===== config.mk =====
export PLATFORM = asap7
export DESIGN_NAME = bit_clock_recovery_ch
export DESIGN_NICKNAME = d
export VERILOG_FILES = /design/src/rtl/bit_clock_recovery_ch.sv
export SDC_FILE = /design/constraint.sdc
export NUM_CORES = 1
export LEC_CHECK = 0
export ABC_AREA = 1
export BUFFER_PORTS_ARGS = -buffer_cell BUFx2_ASAP7_75t_R
export CAP_MARGIN = 30
export CORE_ASPECT_RATIO = 1.4
export CORE_UTILIZATION = 50
export CORNER = TC
export DETAILED_ROUTE_END_ITERATION = 6
export PLACE_DENSITY_LB_ADDON = 0.08
export REMOVE_ABC_BUFFERS = 1
export SYNTH_ARGS = -nofsm -noshare
export SYNTH_HDL_FRONTEND = slang
export SYNTH_SLANG_ARGS = --single-unit

===== constraint.sdc =====
# times in ps, capacitances in fF
create_clock -name clk_200M -period 1245 [get_ports clk_200M]
set_input_delay 249 -clock clk_200M [delete_from_list [all_inputs] [get_ports clk_200M]]
set_output_delay 249 -clock clk_200M [all_outputs]
set_load 2 [all_outputs]

===== src/rtl/bit_clock_recovery_ch.sv =====
// bit_clock_recovery_ch
//   Recovers a bit clock from an asynchronous serial input on the 200 MHz base
//   clock. The bit period is estimated as the shortest valid edge-to-edge
//   interval. The estimate relaxes upward slowly while edges stay at or above
//   it. A phase counter is realigned on every valid edge and drives the
//   mid-bit sample strobe and the recovered clock. A SEARCH/LOCKED state
//   machine reports lock. Loss of signal returns the block to its initial
//   period.
//
// Ports
//   clk_200M   in   base clock
//   rst_n      in   asynchronous active-low reset
//   signal     in   asynchronous serial input
//   clk_rec    out  recovered bit clock, rises at mid-bit
//   sample_stb out  one-cycle mid-bit strobe, coincident with clk_rec rise
//   rec_data   out  signal value captured at sample_stb
//   period     out  current bit-period estimate in base-clock cycles
//   locked     out  high while in LOCKED
module bit_clock_recovery_ch #(
  parameter int CNT_W       = 16,
  parameter int INIT_PERIOD = 801,
  parameter int MIN_PERIOD  = 4,
  parameter int RELAX_EDGES = 15,
  parameter int LOCK_EDGES  = 8,
  parameter int LOS_BITS    = 16
) (
  input  logic             clk_200M,
  input  logic             rst_n,
  input  logic             signal,
  output logic             clk_rec,
  output logic             sample_stb,
  output logic             rec_data,
  output logic [CNT_W-1:0] period,
  output logic             locked
);

  localparam logic [CNT_W-1:0] CNT_MAX = '1;
  localparam logic [CNT_W-1:0] INIT_P  = CNT_W'(INIT_PERIOD);
  localparam logic [CNT_W-1:0] MIN_P   = CNT_W'(MIN_PERIOD);
  localparam logic [CNT_W-1:0] RELAX_N = CNT_W'(RELAX_EDGES);
  localparam logic [CNT_W-1:0] LOCK_N  = CNT_W'(LOCK_EDGES);
  localparam logic [CNT_W-1:0] LOS_N   = CNT_W'(LOS_BITS);

  typedef enum logic {SEARCH = 1'b0, LOCKED = 1'b1} state_t;

  function automatic logic [CNT_W-1:0] sat_inc(input logic [CNT_W-1:0] v);
    return (v == CNT_MAX) ? v : v + 1'b1;
  endfunction

  logic             sig_p0, sig_s, sig_d;
  logic [CNT_W-1:0] intv, ph, stable_cnt, bit_cnt;
  state_t           state, state_nxt;
  logic             locked_nxt;

  logic             sig_edge, vld_edge, shorter, relax, rate_jump, los;
  logic             ph_wrap, ph_half;
  logic [CNT_W-1:0] stable_inc;

  // Stage p0 -> sig_s -> sig_d: two-flop synchroniser plus edge delay
  always_ff @(posedge clk_200M or negedge rst_n) begin
    if (!rst_n) begin
      sig_p0 <= 1'b0;
      sig_s  <= 1'b0;
      sig_d  <= 1'b0;
    end else begin
      sig_p0 <= signal;
      sig_s  <= sig_p0;
      sig_d  <= sig_s;
    end
  end

  // Edges closer than MIN_PERIOD to the last valid edge are glitches and are
  // invisible to every counter; intv is not cleared by them either.
  assign sig_edge   = sig_s ^ sig_d;
  assign vld_edge   = sig_edge && (intv >= MIN_P);
  assign shorter    = intv < period;
  assign stable_inc = stable_cnt + 1'b1;
  assign relax      = vld_edge && !shorter && (stable_inc == RELAX_N);
  assign rate_jump  = vld_edge && (intv < (period - (period >> 2)));
  assign los        = (bit_cnt == LOS_N);
  // >= also catches a phase left beyond a freshly shortened period
  assign ph_wrap    = (ph >= period - 1'b1);
  assign ph_half    = (ph == (period >> 1));

  // intv restarts at 1 so that it holds the exact cycle distance at the
  // next edge (edges N cycles apart read intv == N).
  always_ff @(posedge clk_200M or negedge rst_n) begin
    if (!rst_n) begin
      intv <= '0;
    end else if (vld_edge) begin
      intv <= CNT_W'(1);
    end else begin
      intv <= sat_inc(intv);
    end
  end

  always_ff @(posedge clk_200M or negedge rst_n) begin
    if (!rst_n) begin
      period     <= INIT_P;
      stable_cnt <= '0;
    end else if (los) begin
      period     <= INIT_P;
      stable_cnt <= '0;
    end else if (vld_edge) begin
      if (shorter) begin
        period     <= intv;
        stable_cnt <= '0;
      end else if (relax) begin
        period     <= sat_inc(period);
        stable_cnt <= '0;
      end else begin
        stable_cnt <= stable_inc;
      end
    end
  end

  // Phase counter, wrap counter and mid-bit outputs; a valid edge beats a wrap
  always_ff @(posedge clk_200M or negedge rst_n) begin
    if (!rst_n) begin
      ph         <= '0;
      bit_cnt    <= '0;
      sample_stb <= 1'b0;
      rec_data   <= 1'b0;
      clk_rec    <= 1'b0;
    end else begin
      if (vld_edge || ph_wrap) begin
        ph <= '0;
      end else begin
        ph <= ph + 1'b1;
      end

      if (los || vld_edge) begin
        bit_cnt <= '0;
      end else if (ph_wrap) begin
        bit_cnt <= sat_inc(bit_cnt);
      end

      sample_stb <= ph_half;
      if (ph_half) begin
        rec_data <= sig_s;
        clk_rec  <= 1'b1;
      end else if (vld_edge || ph_wrap) begin
        clk_rec  <= 1'b0;
      end
    end
  end

  always_ff @(posedge clk_200M or negedge rst_n) begin
    if (!rst_n) begin
      state  <= SEARCH;
      locked <= 1'b0;
    end else begin
      state  <= state_nxt;
      locked <= locked_nxt;
    end
  end

  always_comb begin
    state_nxt = state;
    case (state)
      SEARCH: if (!los && !(vld_edge && shorter) && (stable_cnt >= LOCK_N))
                state_nxt = LOCKED;
      LOCKED: if (los || rate_jump)
                state_nxt = SEARCH;
      default: state_nxt = SEARCH;
    endcase
  end

  // locked is registered from the next state so it tracks state exactly
  always_comb begin
    locked_nxt = (state_nxt == LOCKED);
  end

endmodule


-- Yosys cells after proc, flatten, opt, wreduce, memory -nomap -nowiden
Cells that the tools add are included.
W data, S select, Z words.
- output and inout bits: 20
- memories kept: 0
- input port bits: 3
- ROM bits: 0
- RAM bits: 0
- latch bits: 0
- logic and storage cells: 74
- bits in registers: 87
- divide/modulo/power cells: 0
- reductions and logical operators: 19
- eq/ne operators: 9
- multipliers: 0
- add/sub/neg operators: 7
- bitwise logic cells: 2
- shifts and indexed selects: 0
- muxes and demuxes: 20
- $lt $le $gt $ge: 5
- operators by type and width (operator ; count):
    $mux W16 ; 15
    $add A16 B1 Y16 const B ; 5
    $eq A16 B16 Y1 const B ; 3
    $lt A16 B16 Y1 ; 2
    $eq A16 B15 Y1 ; 1
    $eq A16 B4 Y1 const B ; 1
    $eq A16 B5 Y1 const B ; 1
    $ge A16 B16 Y1 ; 1
    $ge A16 B3 Y1 const B ; 1
    $ge A16 B4 Y1 const B ; 1
    $sub A16 B1 Y16 const B ; 1
    $sub A16 B14 Y16 ; 1
    $logic_and A1 B1 Y1 ; 7
    $reduce_bool A2 Y1 ; 3
    $mux W1 ; 4
    $ne A2 B2 Y1 const B ; 2
    $logic_not A1 Y1 ; 3
    $logic_or A1 B1 Y1 ; 3
    $ne A3 B3 Y1 const B ; 1
    $reduce_and A3 Y1 ; 1
    $reduce_bool A3 Y1 ; 1
    $pmux W1 S2 ; 1
    $reduce_and A2 Y1 ; 1
    $not A1 Y1 ; 1
    $xor A1 B1 Y1 ; 1

-- Longest topological paths before layout
Gate-level depths: netlist of run 1.
- depth in word-level cells: 8
- gate-level depth with buffers: 18
- mapped depth without buffers: 16

-- Worst setup path before layout of run 1
No wires, ideal clock.
- path type: reg2reg
- start: register period[3]
- end: register clk_rec
- period minus slack after synthesis: 448.6 ps
- buffers on the path: 2
- required time: 1218.1 ps
- slack: 796.4 ps
- cell stages (with the launch flop): 16
- arrival: 421.6 ps
- library setup time: 26.9 ps
- cells stage by stage: DFFASRHQNx1 BUFx4f NAND2x1 INVx2 NAND3x2 NOR3x2 NAND3x2 NOR2x1 NAND3x1 AOI21x1 OAI21x1 NOR2x1 NOR2x2 NAND2x2 BUFx12f OAI21x1
- word-level cells in the longest chain between the ends: 4
- elaborated cells between the ends (all ways): 6
- classes of those cells: 1 x add/sub; 1 x order compare; 1 x eq/ne; 1 x mux; 2 x reduce/logical
- RTL lines (what ; line ; source):
    start: declaration ; 33 ; output logic [CNT_W-1:0] period,
    start signal: assignment ; 106 ; period <= intv;
    start signal: assignment ; 109 ; period <= sat_inc(period);
    $sub A16 B1 Y16 ; 82 ; assign ph_wrap = (ph >= period - 1'b1);
    $ge A16 B16 Y1 ; 82 ;
    $logic_or A1 B1 Y1 ; 142 ; end else if (vld_edge || ph_wrap) begin
    $reduce_bool A2 Y1 (no line) ; - ;
    end signal: assignment ; 124 ; clk_rec <= 1'b0;
    end signal: assignment ; 141 ; clk_rec <= 1'b1;
    end signal: assignment ; 143 ; clk_rec <= 1'b0;
    end: declaration ; 30 ; output logic clk_rec,
Parallel ways exist; a longest one is shown, timed or not.
A chain may end at the register's enable or synchronous reset.

-- Worst setup path in the final report of run 1
- start: register period[14]
- end: register period[0]
- word-level cells in the longest chain between the ends: 6
- elaborated cells between the ends (all ways): 11
- classes of those cells: 1 x order compare; 2 x eq/ne; 3 x mux; 5 x reduce/logical
- RTL lines (what ; line ; source):
    $lt A16 B16 Y1 ; 76 ; assign shorter = intv < period;
    $logic_not A1 Y1 ; 78 ; assign relax = vld_edge && !shorter && (stable_inc == RELAX_N);
    $logic_and A1 B1 Y1 (2 in a row) ; 78 ;
    $reduce_bool A3 Y1 (no line) ; - ;
    $reduce_and A3 Y1 (no line) ; - ;
Parallel ways exist; a longest one is shown, timed or not. The select of a mux whose other input is x is not followed.

==> results by group, run 1 <==
Run status
  • Status: completed

Route
  • M4 wire length: 124 microns
  • DRT M2 WL: roughly 950 microns
  • M3 wire len: 1680 microns
  • WL/cell: 2.17 microns
  • DR vias: between 9000 and 10000
  • DRT Pass-1 Iters: 4
  • Top sig layer: M5
  • Final WL: 2820 microns
  • Vias per cell: roughly 7
  • Iteration-0 DRC Markers: 151
  • Routed Antenna Nets: 0
  • DRC Markers: 0

Clock network
  • CTS tree: done
  • Clock transition at path regs: approximately 27 ps
  • Clock insertion delay at the later pin of the skew report: 68 ps
  • Postcts setup bufs: 0
  • CTS buffer count: 9
  • CTS sink count: 87
  • Clock Root Buffer: BUFx4
  • CTS resizes: 0
  • CTS Hold Bufs: 0
  • Bufs on Longest Clock Path: 2
  • H-Tree Level Count: 3

Critical path
  • R2R Path Start: period[14]
  • Crit path cell chain: INVx1, NOR2x1, OR4x1, OR3x1, AOI21x1, NOR2x1, BUFx3, NOR2x1, INVx1, OAI21x1, OAI21x1, NAND2x2
  • Crit path arrival time: roughly 740 ps
  • Most Frequent Cell on Critical Path: NOR2x1
  • Worst Setup Start Kind: flop
  • CP endpoint kind: flop
  • R2R cell count: 12
  • Worst R2R End: period[0]
  • Crit Path Category: flop to flop
  • Delay-heaviest family, CP: simple AND/OR/NAND/NOR gates
  • Max Fanout on Critical Path: 32
  • Worst Path Required: about 1300 ps
  • Flop2flop setup slack: 552 ps
  • Max incr delay on CP: 107 ps
  • Highest-delay cell along the critical path: DFFASRHQNx1
  • CP bufs+invs: 3

Timing
  • Final hold slack: 42.0 ps
  • Layout Skew: 5.95 ps
  • Max Transition Viols Final: 0
  • Tcrit/Tclk final: between 50% and 60%
  • Setup tns final: 0 ps
  • Post-route setup slack: 552 ps
  • Min Tclk post-route: 693 ps
  • Worst Tran Pin Value: 219 ps
  • RSZ-0062 raised after global routing: false
  • Setup Viol. Count Final: 0
  • FMAX: about 1400 MHz
  • Slew headroom: a little under a third
  • Final Hold Viols: 0

Final layout
  • Nets: 1152
  • Share of layout cells above drive strength 1: 22.6%
  • Synthesis-to-finish area growth: 5.14%
  • # diodes: 0
  • Multi-input gate area: 90.5 sq um
  • Final instance area: 143 sq um
  • Register area: 33.0 sq um
  • Post-route insts no fill: around 1300
  • Filler Cell Count: 1513

Floorplanning
  • Cell row count: between 70 and 80
  • I/O pins: 23
  • Die span in y: 21.5 microns
  • Die ar.: 342 sq um
  • Die W: 15.9 microns
  • Core area: 266 sq um
  • Initial Util: 51.0%

Worst hold path
  • Hold_sp: sig_p0
  • Worst Hold Path EP: sig_s
  • Hold depth: 1
  • Hold Crit Class: flop to flop

Global routing
  • Pin count of the biggest net entering global routing: 50
  • GRT overflow: 0
  • First-pass GRT wire length: 4410 microns
  • Global-route usage over all layers: roughly 10%
  • Vias in the first global route: 8713

Power
  • Worst vdd ir: approximately 920 uV
  • Pwr dens: roughly 2800 mW/mm^2
  • Leakage power: between 0.1 and 0.15 uW

Place
  • Placed cell area: 141 sq um
  • PortBufs: 22
  • Hpwl dp: 2220 microns
  • Pre-CTS WS: 563 ps
  • Post-Place Cells: 1279
  • Placer Congestion: 0.588

Synthesis
  • Netlist Area Pre-Place: 136 sq um
  • Seq/Total Area, Yosys: 24.3%
  • Mean post-synth cell area: 0.126 sq um
  • Synth Instances: 1078
  • Yosys Warn Count: 1
  • Asr flop ratio synth: 100%
  • Main synth FF type: DFFASRHQNx1
  • Synth Register Bits: 87
  • Distinct cells, synth: 45

Job
  • # Max-Cap Violations: 0
-- logic make-up after synthesis --
kind of cell | after synthesis | share of synthesized area (%)
adder cells (fa/ha/maj) | 9 | 0.925
AND/OR/NAND/NOR | 421 | 33.2
XOR/XNOR | 96 | 11.4
other | 1 | 0.0323
buffers and inverters | 210 | 8.89
AO/OA/AOI/OAI | 254 | 21.3
flip-flops | 87 | 24.3
-- cell usage in the layout (no fill, tap or decap), types with 4 or more instances in the layout --
cell type    synthesis  routed
TIEHIx1              1      87
OAI21x1             97      97
AND3x2               4       4
MAJx2                8       8
AO32x1              12      12
NOR2x2               7       7
NAND3x2              4       4
INVx2               11      11
AO22x1               8       8
AO21x1              37      37
AOI21x1             77      77
AND2x2              41      41
NOR3x1              15      15
NAND3x1             30      30
XOR2x2              72      72
NAND2x1            102     102
OA21x2              11      11
BUFx2               33      23
AND4x1              12      12
NOR2x1             140     140
OR3x1               10      10
AO221x1              6       6
BUFx4                0       9
XNOR2x2             24      24
NOR3x2              10      10
NAND2x2             16      16
INVx1              142     142
AND5x1               5       5
DFFASRHQNx1         87      87
BUFx3                7       4
AND3x1              15      15
-- layer usage --
metal / up-vias / global-route usage, %
M1: 3518 / -
M4: 44 / 1.20
M7: - / 0
M5: 0 / 2.43
M6: 0 / 0
M3: 302 / 25.4
M2: 5219 / 20.0
-- registers in the layout, indices dropped and copies added, names as in the netlist --
register    count
bit_cnt        16
intv           16
period         16
ph             16
stable_cnt     16
clk_rec         1
rec_data        1
sample_stb      1
sig_d           1
sig_p0          1
sig_s           1
state           1
-- cell usage after synthesis, types with 2 or more instances --
master | n | area share, %
INVx1 | 142 | 4.6
NOR2x1 | 140 | 9.0
NAND2x1 | 102 | 6.6
OAI21x1 | 97 | 8.3
DFFASRHQNx1 | 87 | 24
AOI21x1 | 77 | 6.6
XOR2x2 | 72 | 8.5
AND2x2 | 41 | 2.6
AO21x1 | 37 | 2.4
BUFx2 | 33 | 1.8
NAND3x1 | 30 | 3.5
XNOR2x2 | 24 | 2.8
NAND2x2 | 16 | 1.7
AND3x1 | 15 | 0.97
NOR3x1 | 15 | 1.8
AND4x1 | 12 | 0.90
AO32x1 | 12 | 1.0
INVx2 | 11 | 0.47
OA21x2 | 11 | 0.83
NOR3x2 | 10 | 2.2
OR3x1 | 10 | 0.65
AO22x1 | 8 | 0.77
MAJx2 | 8 | 0.77
BUFx3 | 7 | 0.45
BUFx6f | 7 | 0.75
NOR2x2 | 7 | 0.75
AO221x1 | 6 | 0.65
AND5x1 | 5 | 0.43
BUFx4f | 5 | 0.43
AND3x2 | 4 | 0.30
NAND3x2 | 4 | 0.86
OR4x1 | 3 | 0.23
AOI22x1 | 2 | 0.22
INVx3 | 2 | 0.11
INVx4 | 2 | 0.13
OA22x2 | 2 | 0.22
OAI22x1 | 2 | 0.22
OR2x2 | 2 | 0.13
OR5x1 | 2 | 0.17
-- through the flow --
step	util, %	power, uW
2_1_floorplan	-	316
6_report	53.6	406
5_1_grt	53.6	423
4_1_cts	53.6	408
3_3_place_gp	52.8	350
3_5_place_dp	52.9	351
-- final cells by class --
class / count / share of cell area [%]
tap: 142 / 2.90
tie: 87 / 2.67
inverter: 157 / 5.03
timing repair buffer: 26 / 1.42
multi-input combinational: 780 / 63.5
clock buffer: 15 / 1.30
sequential: 87 / 23.1
clock inverter: 1 / 0.0511
-- worst max path at each step --
stage	startpoint	to	slack (ps)	cells past startpoint
floorplan	period[14]	period[0]	558	11
global placement	intv[14]	period[14]	568	10
detailed placement	period[14]	stable_cnt[2]	563	11
CTS	period[14]	stable_cnt[2]	560	11
global route	period[14]	period[0]	521	12
finish	period[14]	period[0]	552	12
-- where the power goes --
part | internal [uW] | total, uW | switching (uW)
registers | 67.6 | 84.8 | 17.1
logic | 104 | 264 | 161
clock network | 27.6 | 56.5 | 28.9
total | 199 | 406 | 207
Power figures use the tool's default switching activity.
==> run 2: changes to the inputs <==
--- a/config.mk
+++ b/config.mk
@@ -5,7 +5,7 @@
 export SDC_FILE = /design/constraint.sdc
 export NUM_CORES = 1
 export LEC_CHECK = 0
-export ABC_AREA = 1
+export ABC_AREA = 0
 export BUFFER_PORTS_ARGS = -buffer_cell BUFx2_ASAP7_75t_R
 export CAP_MARGIN = 30
 export CORE_ASPECT_RATIO = 1.4
==> constraint.sdc (replaced) <==
# times in ps, capacitances in fF
create_clock -name clk_200M -period 600 [get_ports clk_200M]
set_input_delay 120 -clock clk_200M [delete_from_list [all_inputs] [get_ports clk_200M]]
set_output_delay 120 -clock clk_200M [all_outputs]
set_load 2 [all_outputs]
==> run 2 against run 1 <==
Compared with the run above: worst setup slack lost 490 ps; wire length shrank 8.7%; fmax grew 29%; die area shrank 13%; area after synthesis shrank 15%; non-clock buffer count grew 23; sequential share of layout area grew 3.4 points; final cell count shrank 14%; critical path type unchanged; largest power group unchanged.
==> results by group, run 2 <==
Run status
  • Status: completed

Synthesis
  • Distinct cells, synth: 42
  • Main synth FF type: DFFASRHQNx1
  • Most common cell in the synthesized netlist: DFFASRHQNx1
  • Synth Register Bits: 87
  • Netlist Area Pre-Place: 116 sq um
  • Largest cells by area after synthesis: DFFASRHQNx1 (28%), XNOR2x2 (6.8%), OR3x1 (4.5%), OA21x2 (4.3%), BUFx2 (4.1%)
  • Asr flop ratio synth: 100%
  • Commonest cells in the netlist: DFFASRHQNx1 (87), INVx1 (79), BUFx2 (65), OR3x1 (60), AO21x1 (54)
  • Area share of the largest cell type after synthesis: 28.5%
  • Post-synth top area cell: DFFASRHQNx1
  • Seq/Total Area, Yosys: 28.5%
  • Mean post-synth cell area: 0.129 sq um
  • Synth Instances: 897
  • Yosys Warn Count: 1

Clock network
  • Clock insertion delay at the later pin of the skew report: approximately 72 ps
  • CTS sink count: 87
  • CTS resizes: 0
  • CTS Hold Bufs: 0
  • CTS buffer count: 9
  • Bufs on Longest Clock Path: 2
  • H-Tree Level Count: 3
  • Postcts setup bufs: 0
  • Clock transition at path regs: 32 ps
  • CTS tree: done
  • Clock Root Buffer: BUFx4

Global routing
  • Pin count of the biggest net entering global routing: between 50 and 60
  • Global-route usage over all layers: slightly above 10%
  • Vias in the first global route: about 7700
  • First-pass GRT wire length: 3990 microns
  • GRT overflow: 0

Timing
  • Layout Skew: 7.73 ps
  • Worst Tran Pin Value: 172 ps
  • Final Hold Viols: 0
  • Min Tclk post-route: approximately 540 ps
  • Setup tns final: 0 ps
  • Post-route setup slack: 62.0 ps
  • Setup Viol. Count Final: 0
  • Max Transition Viols Final: 0
  • RSZ-0062 raised after global routing: false
  • Slew headroom: between 40 and 50%
  • FMAX: 1860 MHz
  • Tcrit/Tclk final: about nine tenths

Final layout
  • Synthesis-to-finish area growth: 7.32%
  • Most frequent cells in the layout: DFFASRHQNx1 (87), TIEHIx1 (87), INVx1 (79), OR3x1 (60), AO21x1 (54)
  • Final design utilization: 54.5%
  • Share of layout cells above drive strength 1: a little under a third
  • Nets: 977
  • # diodes: 0

Critical path
  • CP bufs+invs: 1
  • Delay-heaviest family, CP: compound AO/OA/AOI/OAI gates
  • Worst Path Required: 651 ps
  • Worst R2R End: state
  • CP endpoint kind: flop
  • Max Fanout on Critical Path: 11
  • Worst Setup Start Kind: flop
  • Flop2flop setup slack: ~62 ps
  • Crit Path Category: flop to flop
  • R2R Path Start: period[1]
  • R2R cell count: 12
  • Highest-delay cell along the critical path: DFFASRHQNx1
  • Max incr delay on CP: about 95 ps
  • Crit path arrival time: roughly 590 ps
  • Worst Setup SP: period[1]
  • Crit path cell chain: INVx1, FAx1, AND2x2, AOI221x1, AO221x1, AO21x1, AO22x1, OR4x1, OA211x2, AND2x2, OA211x2, AOI221x1

Route
  • DRC Markers: 0
  • M3 wire len: around 1400 microns
  • Vias per cell: 7.88
  • M4 wire length: approximately 160 microns
  • Final WL: ~2600 microns
  • Routed Antenna Nets: 0
  • DR vias: ~8800
  • DRT Pass-1 Iters: 4
  • Iteration-0 DRC Markers: 211
  • DRT M2 WL: 940 microns
  • WL/cell: about 2.3 microns

Floorplanning
  • Cell row count: 66
  • Die span in y: 20.0 microns
  • Die ar.: 298 sq um
  • I/O pins: 23
  • Core area: 228 sq um
  • Initial Util: 50.8%
  • Die W: 14.9 microns

Place
  • PortBufs: 22
  • Pre-CTS WS: 66.8 ps
  • Placer Congestion: 0.602
  • Hpwl dp: 1880 microns

Worst hold path
  • Hold_sp: sig_p0
  • Worst Hold Path EP: sig_s
  • Hold Crit Class: flop to flop
  • Hold depth: 1

Power
  • Worst vdd ir: 2520 uV
  • Pwr dens: 8480 mW/mm^2
  • Leakage power: 0.0971 uW

Job
  • # Max-Cap Violations: 0
==> run 2: per-layer routing <==
layer	up-vias	part of all wire, %	global-route usage, %
M3	385	55	23.3
M5	0	2.3	2.34
M4	41	6.0	1.64
M6	0	0	0
M1	3279	-	-
M2	5045	37	22.7
M7	-	0	0
==> run 2: cell type report <==
| type | count | area (sq um) |
|---|---|---|
| Clock buffer | 10 | 1.09 |
| Fill cell | 1348 | 104 |
| Inverter | 79 | 3.46 |
| Timing Repair Buffer | 49 | 4.04 |
| Clock inverter | 6 | 1.04 |
| Tie cell | 87 | 3.81 |
| Sequential cell | 87 | 33.0 |
| Tap cell | 132 | 3.85 |
| Multi-Input combinational cell | 660 | 74.1 |
==> run 2: cells by family after synthesis <==
| group | after synthesis | synth area share, % |
|---|---|---|
| xor gates and xnor gates | 64 | 8.86 |
| buffers and inverters | 149 | 7.55 |
| DFF | 87 | 28.5 |
| adders and majority gates | 14 | 1.65 |
| other | 1 | 0.0377 |
| AOI/OAI and AO/OA | 277 | 29.1 |
| and+or+nand+nor | 305 | 24.3 |
==> run 2: per-stage QoR <==
stage / hold slack [ps] / instances / total power, uW / instance area, sq um
after global placement: 46.9 / 1094 / 947 / 122
after CTS: 44.8 / 1110 / 1060 / 124
after detailed placement: 47.2 / 1094 / 948 / 122
final: 45.3 / 1110 / 1060 / 124
after global routing: 41.5 / 1110 / 1100 / 124
after floorplan: 46.6 / 913 / 824 / 114
==> run 2: worst register-to-register path, stage delays in order, from the launching register on <==
cell and delay, ps:
DFFASRHQNx1 95, INVx1 32, FAx1 46, AND2x2 37, AOI221x1 18, AO221x1 58
AO21x1 35, AO22x1 45, OR4x1 44, OA211x2 40, AND2x2 22, OA211x2 31
AOI221x1 15
==> run 2: worst max path at each step <==
stage,to,cells after the start,slack (ps)
global route,state,12,45
detailed placement,state,12,67
finish,state,12,62
floorplan,state,13,29
CTS,state,12,64
global placement,state,12,71
==> run 2: report_power, final <==
part           leakage, uW  switching, uW  total (uW)  internal (uW)
combinational       0.0821            382         754            371
sequential          0.0129           42.8         192            149
clock              0.00208           70.7         110           39.1
total               0.0971            496        1060            560
==> run 3: changes to the inputs <==
--- a/config.mk
+++ b/config.mk
@@ -7,9 +7,9 @@
 export LEC_CHECK = 0
 export ABC_AREA = 0
 export BUFFER_PORTS_ARGS = -buffer_cell BUFx2_ASAP7_75t_R
-export CAP_MARGIN = 30
+export CAP_MARGIN = 40
 export CORE_ASPECT_RATIO = 1.4
-export CORE_UTILIZATION = 50
+export CORE_UTILIZATION = 57
 export CORNER = TC
 export DETAILED_ROUTE_END_ITERATION = 6
 export PLACE_DENSITY_LB_ADDON = 0.08
==> run 3 against run 2 <==
Compared with the run above: first-iteration DRC count is 29% higher; power about the same; highest routed layer unchanged; clock power is essentially flat; die area is 11% lower; critical endpoint unchanged; hold slack improved by 0.12 ps.
==> results by group, run 3 (synthesized netlist as in run 2, its figures left out) <==
Floorplanning
  • Die W: 14.1 microns
  • Die span in y: between 15 and 20 microns
  • Core area: around 200 sq um
  • I/O pins: 23
  • Die ar.: ~270 sq um
  • Initial Util: approximately 58%
  • Cell row count: 62

Critical path
  • Crit path arrival time: 596 ps
  • Max incr delay on CP: 97 ps
  • Crit Path Category: flop to flop
  • Max Fanout on Critical Path: 11
  • Highest-delay cell along the critical path: DFFASRHQNx1
  • Crit path cell chain: INVx1, FAx1, AND2x2, AOI221x1, AO221x1, AO21x1, AO22x1, OR4x1, OA211x2, AND2x2, OA211x2, AOI221x1
  • Worst Setup Start Kind: flop
  • Worst Path Required: 650 ps
  • CP endpoint kind: flop

Run status
  • Status: completed

Timing
  • Tcrit/Tclk final: 90.9%
  • Worst Tran Pin Value: between 150 and 200 ps
  • Setup Viol. Count Final: 0
  • Setup tns final: 0 ps
  • Slew headroom: 43.8%
  • Max Transition Viols Final: 0
  • Layout Skew: roughly 6.5 ps
  • FMAX: 1830 MHz
  • Final Hold Viols: 0
  • Final hold slack: 45.4 ps
  • RSZ-0062 raised after global routing: false
  • Min Tclk post-route: 545 ps

Final layout
  • # diodes: 0
  • Final instance area: 124 sq um
  • Nets: 978
  • Share of layout cells above drive strength 1: between 30% and 40%
  • Synthesis-to-finish area growth: 6.97%
  • Final design utilization: between 60% and 70%
  • Most frequent cells in the layout: DFFASRHQNx1 (87), TIEHIx1 (87), INVx1 (79), OR3x1 (60), AO21x1 (54)

Clock network
  • CTS resizes: 0
  • Clock transition at path regs: 32 ps
  • Clock Root Buffer: BUFx4
  • CTS buffer count: 9
  • Postcts setup bufs: 0
  • CTS sink count: 87
  • H-Tree Level Count: 3
  • CTS tree: done
  • Bufs on Longest Clock Path: 2
  • CTS Hold Bufs: 0
  • Clock insertion delay at the later pin of the skew report: ~71 ps

Global routing
  • First-pass GRT wire length: 3980 microns
  • Pin count of the biggest net entering global routing: 55
  • Vias in the first global route: roughly 8000
  • Global-route usage over all layers: between 10% and 20%
  • GRT overflow: 0

Power
  • Pwr dens: 8520 mW/mm^2
  • Leakage power: 0.0971 uW
  • Worst vdd ir: around 4000 uV

Route
  • DR vias: 8776
  • DRT Pass-1 Iters: 4
  • Iteration-0 DRC Markers: 272
  • Routed Antenna Nets: 0
  • DRC Markers: 0
  • Final WL: 2530 microns
  • WL/cell: 2.29 microns
  • Vias per cell: 7.96

Place
  • Hpwl dp: 1890 microns
  • Placed cell area: 122 sq um
  • Placer Congestion: 0.607
  • PortBufs: 22

Job
  • # Max-Cap Violations: 0

Worst hold path
  • Hold Crit Class: flop to flop
-- run 3: area by class of cell --
cell class                      instances  area [sq um]
Inverter                               79          3.46
Clock buffer                            9         0.919
Multi-Input combinational cell        660          74.1
Tie cell                               87          3.81
Timing Repair Buffer                   50          4.07
Clock inverter                          7          1.01
Tap cell                              124          3.62
Sequential cell                        87          33.0
Fill cell                            1120          76.7
-- run 3: final timing paths --
path | start | to | slack [ps] | cells past startpoint
max | period[1] | state | 55 | 12
min reg2reg | sig_p0 | sig_s | 45 | 1
max reg2reg | period[1] | state | 55 | 12
min | sig_p0 | sig_s | 45 | 1
min in group asynchronous | rst_n | intv[11] | 52 | 1
max in group asynchronous | rst_n | sig_d | 403 | 2
-- run 3: stage by stage --
| stage | power, uW | cells | worst slack (ps) |
|---|---|---|---|
| final | 1060 | 1103 | 54.7 |
| after global routing | 1090 | 1103 | 42.7 |
| after floorplan | 824 | 913 | 28.7 |
| after global placement | 937 | 1087 | 70.7 |
| after CTS | 1050 | 1103 | 60.1 |
| after detailed placement | 947 | 1087 | 62.0 |
-- run 3: power by group --
part	internal (uW)	leakage, uW	total (uW)	switching, uW
logic	372	0.0821	759	387
clock network	35.4	0.00209	109	73.4
registers	149	0.0129	188	39.1
-- run 3: critical path, delay by kind of cell (launching register included) --
family                     cells  cell delay [ps]
adders and majority gates      1               48
DFF                            1               97
AOI/OAI and AO/OA              7              241
buffers and inverters          1               34
and+or+nand+nor                3              103
-- run 3: layer usage --
| metal | part of all wire (%) | global-route usage [%] | vias to the layer above | wire (microns) |
|---|---|---|---|---|
| M7 | 0 | 0 | - | 0 |
| M6 | 0 | 0 | 0 | 0 |
| M5 | 2.2 | 2.99 | 0 | 56 |
| M4 | 6.5 | 1.51 | 38 | 165 |
| M3 | 58 | 27.9 | 427 | 1470 |
| M2 | 33 | 23.3 | 5030 | 834 |
| M1 | - | - | 3281 | - |
